## config.mk

```make
export PLATFORM = ihp-sg13g2
export DESIGN_NAME = multicycle_control
export DESIGN_NICKNAME = d
export VERILOG_FILES = /design/src/rtl/mc_ctrl_pkg.sv /design/src/rtl/mc_ctrl_decode.sv /design/src/rtl/multicycle_control.sv
export SDC_FILE = /design/constraint.sdc
export NUM_CORES = 1
export LEC_CHECK = 0
export BUFFER_PORTS_ARGS = -buffer_cell sg13g2_buf_4
export CORE_AREA = 20 20 83 86
export CTS_CLUSTER_SIZE = 4
export DETAILED_ROUTE_END_ITERATION = 6
export DIE_AREA = 0 0 103 106
export GPL_ROUTABILITY_DRIVEN = 0
export HOLD_SLACK_MARGIN = 0.06
export PLACE_DENSITY = 0.68
export SETUP_SLACK_MARGIN = 0.05
export SYNTH_ARGS = -nofsm -noshare
export SYNTH_HDL_FRONTEND = slang
export SYNTH_SLANG_ARGS = --single-unit
```

## constraint.sdc

```tcl
create_clock -name clk -period 1 [get_ports clk]
set_input_delay 0.3 -clock clk [delete_from_list [all_inputs] [get_ports clk]]
set_output_delay 0.3 -clock clk [all_outputs]
set_load 0.01 [all_outputs]
```

## src/rtl/mc_ctrl_pkg.sv

```systemverilog
// Shared types for the multi-cycle MIPS main controller:
// state encodings, opcodes, ALUOp classes and the control word.
package mc_ctrl_pkg;

    typedef enum logic [3:0] {
        S_FETCH  = 4'd0,
        S_DECODE = 4'd1,
        S_MEMADR = 4'd2,
        S_MEMRD  = 4'd3,
        S_MEMWB  = 4'd4,
        S_MEMWR  = 4'd5,
        S_EXEC   = 4'd6,
        S_ALUWB  = 4'd7,
        S_BRANCH = 4'd8,
        S_ADDIEX = 4'd9,
        S_ADDIWB = 4'd10,
        S_JUMP   = 4'd11
    } state_t;

    localparam logic [5:0] OP_RTYPE = 6'b000000;
    localparam logic [5:0] OP_LW    = 6'b100011;
    localparam logic [5:0] OP_SW    = 6'b101011;
    localparam logic [5:0] OP_BEQ   = 6'b000100;
    localparam logic [5:0] OP_ADDI  = 6'b001000;
    localparam logic [5:0] OP_J     = 6'b000010;

    localparam logic [1:0] ALU_ADD   = 2'd0;
    localparam logic [1:0] ALU_SUB   = 2'd1;
    localparam logic [1:0] ALU_FUNCT = 2'd2;

    typedef struct packed {
        logic       pc_write;
        logic       branch;
        logic       iord;
        logic       mem_read;
        logic       mem_write;
        logic       ir_write;
        logic       reg_dst;
        logic       mem_to_reg;
        logic       reg_write;
        logic       alu_src_a;
        logic [1:0] alu_src_b;
        logic [1:0] alu_op;
        logic [1:0] pc_src;
    } ctrl_t;

endpackage

```

## src/rtl/mc_ctrl_decode.sv

```systemverilog
// Moore control-word decoder; only FETCH's IR/PC loads
// depend on the memory handshake.
module mc_ctrl_decode
    import mc_ctrl_pkg::*;
(
    input  state_t st,
    input  logic   rdy,
    output ctrl_t  cw
);

    always_comb begin
        cw = '0;
        unique case (st)
            S_DECODE: begin
                cw.alu_src_b = 2'd3;
                cw.alu_op    = ALU_ADD;
            end
            S_MEMADR, S_ADDIEX: begin
                cw.alu_src_a = 1'b1;
                cw.alu_src_b = 2'd2;
                cw.alu_op    = ALU_ADD;
            end
            S_MEMRD: begin
                cw.mem_read = 1'b1;
                cw.iord     = 1'b1;
            end
            S_MEMWB: begin
                cw.reg_write  = 1'b1;
                cw.mem_to_reg = 1'b1;
            end
            S_MEMWR: begin
                cw.mem_write = 1'b1;
                cw.iord      = 1'b1;
            end
            S_EXEC: begin
                cw.alu_src_a = 1'b1;
                cw.alu_op    = ALU_FUNCT;
            end
            S_ALUWB: begin
                cw.reg_write = 1'b1;
                cw.reg_dst   = 1'b1;
            end
            S_BRANCH: begin
                cw.alu_src_a = 1'b1;
                cw.alu_op    = ALU_SUB;
                cw.branch    = 1'b1;
                cw.pc_src    = 2'd1;
            end
            S_ADDIWB: cw.reg_write = 1'b1;
            S_JUMP: begin
                cw.pc_write = 1'b1;
                cw.pc_src   = 2'd2;
            end
            // FETCH, and the unused encodings that alias to it
            default: begin
                cw.mem_read  = 1'b1;
                cw.alu_src_b = 2'd1;
                cw.alu_op    = ALU_ADD;
                cw.ir_write  = rdy;
                cw.pc_write  = rdy;
            end
        endcase
    end

endmodule

```

## src/rtl/multicycle_control.sv

```systemverilog
// Multi-cycle MIPS main controller: state/opcode registers,
// next-state logic and reset gating around the decoder.
module multicycle_control
    import mc_ctrl_pkg::*;
#(
    parameter int ALUOP_W  = 3,
    parameter bit MEM_WAIT = 1'b1
) (
    input  logic               clk,
    input  logic               rst,
    input  logic [5:0]         opcode,
    input  logic               mem_ready,
    output logic               pc_write,
    output logic               branch,
    output logic               iord,
    output logic               mem_read,
    output logic               mem_write,
    output logic               ir_write,
    output logic               reg_dst,
    output logic               mem_to_reg,
    output logic               reg_write,
    output logic               alu_src_a,
    output logic [1:0]         alu_src_b,
    output logic [ALUOP_W-1:0] alu_op,
    output logic [1:0]         pc_src,
    output logic               illegal,
    output logic [3:0]         state
);

    state_t     st_q, st_d;
    logic [5:0] op_q;
    logic       rdy;
    ctrl_t      cw;

    assign rdy   = MEM_WAIT ? mem_ready : 1'b1;
    assign state = st_q;

    always_ff @(posedge clk or posedge rst) begin
        if (rst) st_q <= S_FETCH;
        else     st_q <= st_d;
    end

    always_ff @(posedge clk or posedge rst) begin
        if (rst)                   op_q <= '0;
        else if (st_q == S_DECODE) op_q <= opcode;
    end

    always_comb begin
        st_d = S_FETCH;
        unique case (st_q)
            S_FETCH: st_d = rdy ? S_DECODE : S_FETCH;
            S_DECODE: begin
                unique case (opcode)
                    OP_RTYPE:     st_d = S_EXEC;
                    OP_LW, OP_SW: st_d = S_MEMADR;
                    OP_BEQ:       st_d = S_BRANCH;
                    OP_ADDI:      st_d = S_ADDIEX;
                    OP_J:         st_d = S_JUMP;
                    default:      st_d = S_FETCH;
                endcase
            end
            S_MEMADR: begin
                if (op_q == OP_LW)      st_d = S_MEMRD;
                else if (op_q == OP_SW) st_d = S_MEMWR;
            end
            S_MEMRD:  st_d = rdy ? S_MEMWB : S_MEMRD;
            S_MEMWR:  st_d = rdy ? S_FETCH : S_MEMWR;
            S_EXEC:   st_d = S_ALUWB;
            S_ADDIEX: st_d = S_ADDIWB;
            default:  st_d = S_FETCH;
        endcase
    end

    mc_ctrl_decode u_decode (
        .st  (st_q),
        .rdy (rdy),
        .cw  (cw)
    );

    // Reset gates every output so no write escapes an aborted instruction.
    always_comb begin
        pc_write   = 1'b0;
        branch     = 1'b0;
        iord       = 1'b0;
        mem_read   = 1'b0;
        mem_write  = 1'b0;
        ir_write   = 1'b0;
        reg_dst    = 1'b0;
        mem_to_reg = 1'b0;
        reg_write  = 1'b0;
        alu_src_a  = 1'b0;
        alu_src_b  = 2'd0;
        alu_op     = '0;
        pc_src     = 2'd0;
        illegal    = 1'b0;
        if (!rst) begin
            pc_write   = cw.pc_write;
            branch     = cw.branch;
            iord       = cw.iord;
            mem_read   = cw.mem_read;
            mem_write  = cw.mem_write;
            ir_write   = cw.ir_write;
            reg_dst    = cw.reg_dst;
            mem_to_reg = cw.mem_to_reg;
            reg_write  = cw.reg_write;
            alu_src_a  = cw.alu_src_a;
            alu_src_b  = cw.alu_src_b;
            alu_op     = ALUOP_W'(cw.alu_op);
            pc_src     = cw.pc_src;
            illegal    = (st_q == S_DECODE) && (st_d == S_FETCH);
        end
    end

endmodule

```

==> results of run 1 <==
[power by group]
part	internal (mW)	total (mW)	switching (mW)
Clock	0.0706	0.146	0.0757
Combinational	0.804	1.33	0.529
Sequential	0.777	0.859	0.0819
[through the flow]
stage / util, % / setup TNS [ns] / instance area (µm²) / hold slack, ns
after floorplan: - / -0.291 / 1540 / 0.297
after global placement: 57.2 / -2.19 / 2160 / 0.331
after detailed placement: 57.2 / -2.51 / 2160 / 0.330
after CTS: 63.7 / -5.46 / 2410 / 0.341
after global routing: 67.6 / -7.27 / 2550 / 0.359
final: 67.6 / -5.82 / 2550 / 0.337
[cells in the final DEF (no fill, tap or decap), drive strengths merged]
cell    instances
nand3b          5
dfrbpq         10
a21oi           5
nor3            4
nand2b          8
or2             8
or4             1
a221oi          1
nor4            5
tielo           1
mux2            8
buf            94
nand3           2
xnor2           2
and2            2
nor2            7
a21o            1
nand2           4
inv             2
nor2b           3
o21ai           7
or3             1
a22oi           2
[repair_timing]
action | CTS | global route
endpoints found under the setup margin | 27 | 31
setup buffers | 13 | 7
pin swaps | 11 | 11
resized for setup | 22 | 20
[per-layer routing]
metal	vias up	track usage [%]
Metal5	-	0
Metal4	0	0
Metal3	9	7.93
Metal2	433	12.7
Metal1	519	-
[flip-flops by register name, summed over array words and instances, names as in the netlist]
name and cells:
state 4, op_q 6
[layout make-up]
cell class | count | area share (%)
sequential | 10 | 19.5
multi-input combinational | 76 | 36.5
inverter | 2 | 0.640
tie | 1 | 0.284
clock buffer | 4 | 1.35
timing repair buffer | 90 | 41.7
[worst paths after layout]
path | slack (ns) | startpoint | to | cells after the start
min in group asynchronous | 0.52 | rst | op_q[4] | 3
hold / removal | 0.34 | op_q[3] | state[1] | 1
setup / recovery | -0.47 | state[3] | illegal | 7
hold reg to reg | 0.34 | op_q[3] | state[1] | 1
setup reg to reg | 0.01 | state[3] | state[2] | 6
max in group asynchronous | 0.41 | rst | op_q[3] | 3
[cell families (layout without fill, tap and decap cells)]
group	after synthesis	in the layout	synth area share [%]
AO/OA/AOI/OAI	16	16	10.7
XOR/XNOR	2	2	1.97
buffers and inverters	11	96	10.1
flip-flops	10	10	33.3
multiplexers	8	8	9.85
other	1	1	0.493
AND/OR/NAND/NOR	50	50	33.6
==> results.txt, run 1 <==
Port bufs = 29
Worst Hold Class = reg -> reg
Vias in the first global route = 1001
Cell mode on critical path = buf_1
Final setup fails = 17
Syn avg cell area = 15.0 µm²
DRT Pass-1 Iters = 4
Post-synth top area share = 33.3%
PwrDens = 917 nW/µm²
N_taps = 0
Detail Route Metal4 WL = 32 µm
# Max-Cap Violations = 0
DRT iter0 DRCs = 29
Ys flop type = dfrbpq_1
Syn. warnings = 1
Failing checks = setup timing
Worst-path clk slew = 0.05 ns
Setup WS pre-CTS = -0.402 ns
Starting Density = 39.0%
Crit-path slowest cell = dfrbpq_2
Remaining global-route overflow = 0
Largest cells by area after synthesis = dfrbpq_1 (33%), mux2_1 (9.9%), or2_1 (4.9%)
Inst Count DP = 165
Ant diodes = 0
Synth Net Count = 107
Clock Sinks = 10
CP endpoint kind = primary output
DRC = 0
Routed Antenna Nets = 0
CP cell instances = buf_1 -> buf_1 -> mux2_1 -> a221oi_1 -> o21ai_1 -> nor4_2 -> buf_4
Uppermost layer routed = Metal4
H-tree depth = 1
Wl on Metal2 = 2120 µm
Status = finished with violations
# hold bufs at CTS = 0
Metal3 wire len = 1800 µm
Row count = 16
Clk Latency, worst-skew pair = 0.15 ns
Core area = 3770 µm²
Cell family with most CP delay = buffers and inverters
Multi-input gate area = 931 µm²
Slowest stage delay, CP = 0.21 ns
Fmax = 0.682 GHz
Post-layout minimum cycle time = 1.47 ns
Pwr Total = 2.34 mW
Final Hold Fails = 0
Final Skew = 0.00212 ns
Post-layout worst setup margin = -0.465 ns
CP Launch Type = register
Lkg Pwr = 100 nW
Gr usage total = 4.98%
Synth area leader = dfrbpq_1
Synthesized cell area = 1470 µm²
WP buf/inv = 3
Netlist cell types = 30
Hpwl dp = 3120 µm
Fillers = 187
Top-count cell post-synth = dfrbpq_1
Die H = 106 µm
DR vias/cell = 5.25
Initial antenna violation count = 0
First-pass GRT wire length = 6140 µm
Least-Margin Pin Slew = 0.172 ns
DR WL/cell = 21.6 µm
IO Pins = 31
Largest net degree at the start of global routing = 8
Post-Syn Instances = 98
Reg area = 497 µm²
Total die area = 10900 µm²
Max-fanout violation count = 0
Nets@finish = 193
Layout cell share with drive strength beyond 1 = 41.5%
Post-route insts no fill = 183
Die Wd = 103 µm
RSZ-0062 raised after global routing = yes
Root buffer cell = buf_2
Crit path DAT = 1.17 ns
CTS buffer count = 3
FF+latch count, synth = 10
Max FO, Critical Path = 4
Routed Wire Length = 3950 µm
Crit Path Category = reg -> out
CTS tree = built
Area growth, synth to finish = 73.2%
Sequential area share after synthesis = 33.3%
Final period utilization = 147%
Relative slew slack = 93.1%
Clock Tree Buf Depth = 2
Synth cell count leaders = dfrbpq_1 (10), mux2_1 (8), or2_1 (8), o21ai_1 (7)
Via count = 961
CP required = 0.70 ns
Slew Viols, Final = 0
Worst vdd ir = 11100 µV
Note: power is estimated with default switching activity, not from simulation.
==> run 2: changes to the inputs <==
--- a/config.mk
+++ b/config.mk
@@ -13,7 +13,7 @@
 export GPL_ROUTABILITY_DRIVEN = 0
 export HOLD_SLACK_MARGIN = 0.06
 export PLACE_DENSITY = 0.68
-export SETUP_SLACK_MARGIN = 0.05
+export SETUP_SLACK_MARGIN = 0.5
 export SYNTH_ARGS = -nofsm -noshare
 export SYNTH_HDL_FRONTEND = slang
 export SYNTH_SLANG_ARGS = --single-unit
==> results.txt, run 2 (synthesis results as in run 1) <==
Relative slew slack = 93.1% (about the same)
DRC = 0 (unchanged)
Crit-path slowest cell = dfrbpq_2 (unchanged)
Largest net degree at the start of global routing = 9 (was 8)
Max FO, Critical Path = 6 (was 4)
Cell mode on critical path = or2_1 (was buf_1)
CP endpoint kind = primary output (unchanged)
Die Wd = 103 µm (unchanged)
# Max-Cap Violations = 0 (unchanged)
Reg with most FFs = op_q (unchanged)
Setup WS pre-CTS = -0.349 ns (was -0.402 ns)
Vias in the first global route = 1001 (unchanged)
Cell depth of the worst setup path = 6 (was 7)
Remaining global-route overflow = 0 (unchanged)
Slew Viols, Final = 0 (unchanged)
Failing checks = setup timing (unchanged)
DRT Pass-1 Iters = 4 (unchanged)
Slowest stage delay, CP = 0.22 ns (was 0.21 ns)
Least-Margin Pin Slew = 0.174 ns (was 0.172 ns)
Hpwl dp = 3170 µm (was 3120 µm)
CTS tree = built (unchanged)
Nets@finish = 207 (was 193)
Initial antenna violation count = 0 (unchanged)
Inst Count DP = 167 (was 165)
Core area = 3770 µm² (unchanged)
Clock Tree Buf Depth = 2 (unchanged)
Worst vdd ir = 11900 µV (was 11100 µV)
DR vias/cell = 5.32 (was 5.25)
Hold slack final = 0.351 ns (was 0.337 ns)
Final Skew = 0.00651 ns (was 0.00212 ns)
Worst-path clk slew = 0.06 ns (was 0.05 ns)
Worst Setup SP = state[3] (unchanged)
FF-to-FF Start = state[2] (was state[3])
Cell family with most CP delay = simple AND/OR/NAND/NOR gates (was buffers and inverters)
Ant diodes = 0 (unchanged)
RSZ-0062 raised after global routing = yes (unchanged)
Routed Wire Length = 4330 µm (was 3950 µm)
DRT iter0 DRCs = 68 (was 29)
CTS buffer count = 3 (unchanged)
Clk Latency, worst-skew pair = 0.16 ns (was 0.15 ns)
# hold bufs at CTS = 0 (unchanged)
Crit path DAT = 1.19 ns (was 1.17 ns)
Area growth, synth to finish = 92.9% (was 73.2%)
Die H = 106 µm (unchanged)
First-pass GRT wire length = 6540 µm (was 6140 µm)
Design area = 2840 µm² (was 2550 µm²)
Worst Hold Class = reg -> reg (unchanged)
Crit Path Category = reg -> out (unchanged)
Total die area = 10900 µm² (unchanged)
R2R cell count = 15 (was 6)
Lkg Pwr = 91.5 nW (was 100 nW)
Final Hold Fails = 0 (unchanged)
Row count = 16 (unchanged)
Root buffer cell = buf_2 (unchanged)
PwrDens = 902 nW/µm² (was 917 nW/µm²)
Post-layout worst setup margin = -0.488 ns (was -0.465 ns)
Post-layout minimum cycle time = 1.49 ns (was 1.47 ns)
CP cell instances = or2_1 -> buf_1 -> or2_1 -> nand3b_1 -> nor4_2 -> buf_4 (was buf_1 -> buf_1 -> mux2_1 -> a221oi_1 -> o21ai_1 -> nor4_2 -> buf_4)
Layout cell share with drive strength beyond 1 = 42.1% (was 41.5%)
Port bufs = 29 (unchanged)
Worst r2r dst = state[0] (was state[2])
Max-fanout violation count = 0 (unchanged)
Fmax = 0.672 GHz (was 0.682 GHz)
Metal3 wire len = 1660 µm (was 1800 µm)
Final setup fails = 19 (was 17)
N_taps = 0 (unchanged)
Status = finished with violations (unchanged)
Routed Antenna Nets = 0 (unchanged)
Gr usage total = 5.38% (was 4.98%)
Max reg flops = 6 (unchanged)
Most frequent cells in the layout = buf_1 (50), buf_2 (19), buf_4 (18), buf_8 (17) (was buf_1 (43), buf_4 (25), buf_2 (13), buf_8 (13))
Commonest non-fill, non-tap cell in the layout = buf_1 (unchanged)
IO Pins = 31 (unchanged)
Wl on Metal2 = 2560 µm (was 2120 µm)
Via count = 1048 (was 961)
Clock Sinks = 10 (unchanged)
H-tree depth = 1 (unchanged)
Fin util = 75.3% (was 67.6%)
Post-route insts no fill = 197 (was 183)
CP Launch Type = register (unchanged)
DR WL/cell = 22.0 µm (was 21.6 µm)
CP required = 0.70 ns (about the same)
Reg2Reg Setup Slack = -0.45 ns (was 0.01 ns)
Detail Route Metal4 WL = 104 µm (was 32 µm)
Final period utilization = 149% (was 147%)
Post-DP Area = 2230 µm² (was 2160 µm²)
CP endpoint = illegal (unchanged)
WP buf/inv = 2 (was 3)
Starting Density = 39.0% (unchanged)
==> run 2: changes by cell type in the layout (fill, tap and decap cells not counted), sizes merged <==
| cell | change |
|---|---|
| buf | +14 |
==> run 2: what timing repair did <==
action                     CTS  global route
setup buffers               15            11
resized for setup           34            18
pin swaps                    7             8
setup endpoints to repair   41            31
==> run 2: worst min path at each step <==
stage | depth (start not counted) | to | startpoint
after floorplan | 1 | op_q[4] | op_q[4]
after global placement | 1 | state[1] | op_q[3]
after detailed placement | 1 | state[1] | op_q[3]
after CTS | 1 | op_q[3] | op_q[3]
after global routing | 1 | op_q[3] | op_q[3]
final | 1 | op_q[3] | op_q[3]
==> run 2: final cells by class <==
class	instances	area, µm²
Inverter	2	23.6
Tie cell	1	7.26
Multi-Input combinational cell	76	934
Fill cell	164	933
Timing Repair Buffer	104	1340
Sequential cell	10	497
Clock buffer	4	34.5
==> run 2: power breakdown <==
part | internal [mW] | switching, mW | total [mW]
clock network | 0.0709 | 0.0867 | 0.158
logic | 0.961 | 0.579 | 1.54
registers | 0.776 | 0.0897 | 0.866
total | 1.81 | 0.755 | 2.56
==> run 2: per-stage QoR <==
step	total power, mW	setup TNS [ns]
CTS	2.39	-5.81
global route	2.71	-7.77
global placement	1.89	-2.05
finish	2.56	-6.42
detailed placement	1.91	-2.37
floorplan	1.60	-0.233
==> run 2: layer usage <==
| layer | track usage, % | part of all wire, % | vias up |
|---|---|---|---|
| Metal5 | 0 | 0 | - |
| Metal4 | 0 | 2.4 | 0 |
| Metal3 | 7.27 | 38 | 25 |
| Metal2 | 15.5 | 59 | 475 |
| Metal1 | - | - | 548 |
==> run 2: worst register-to-register path, stage by stage (launching register included) <==
cell	delay, ns
dfrbpq_2	0.22
buf_2	0.09
buf_8	0.08
nand2b_1	0.08
o21ai_1	0.10
nand3b_1	0.11
nand3_1	0.08
buf_1	0.07
buf_1	0.06
buf_1	0.07
buf_2	0.08
buf_2	0.07
buf_2	0.06
buf_2	0.06
buf_1	0.06
buf_1	0.06
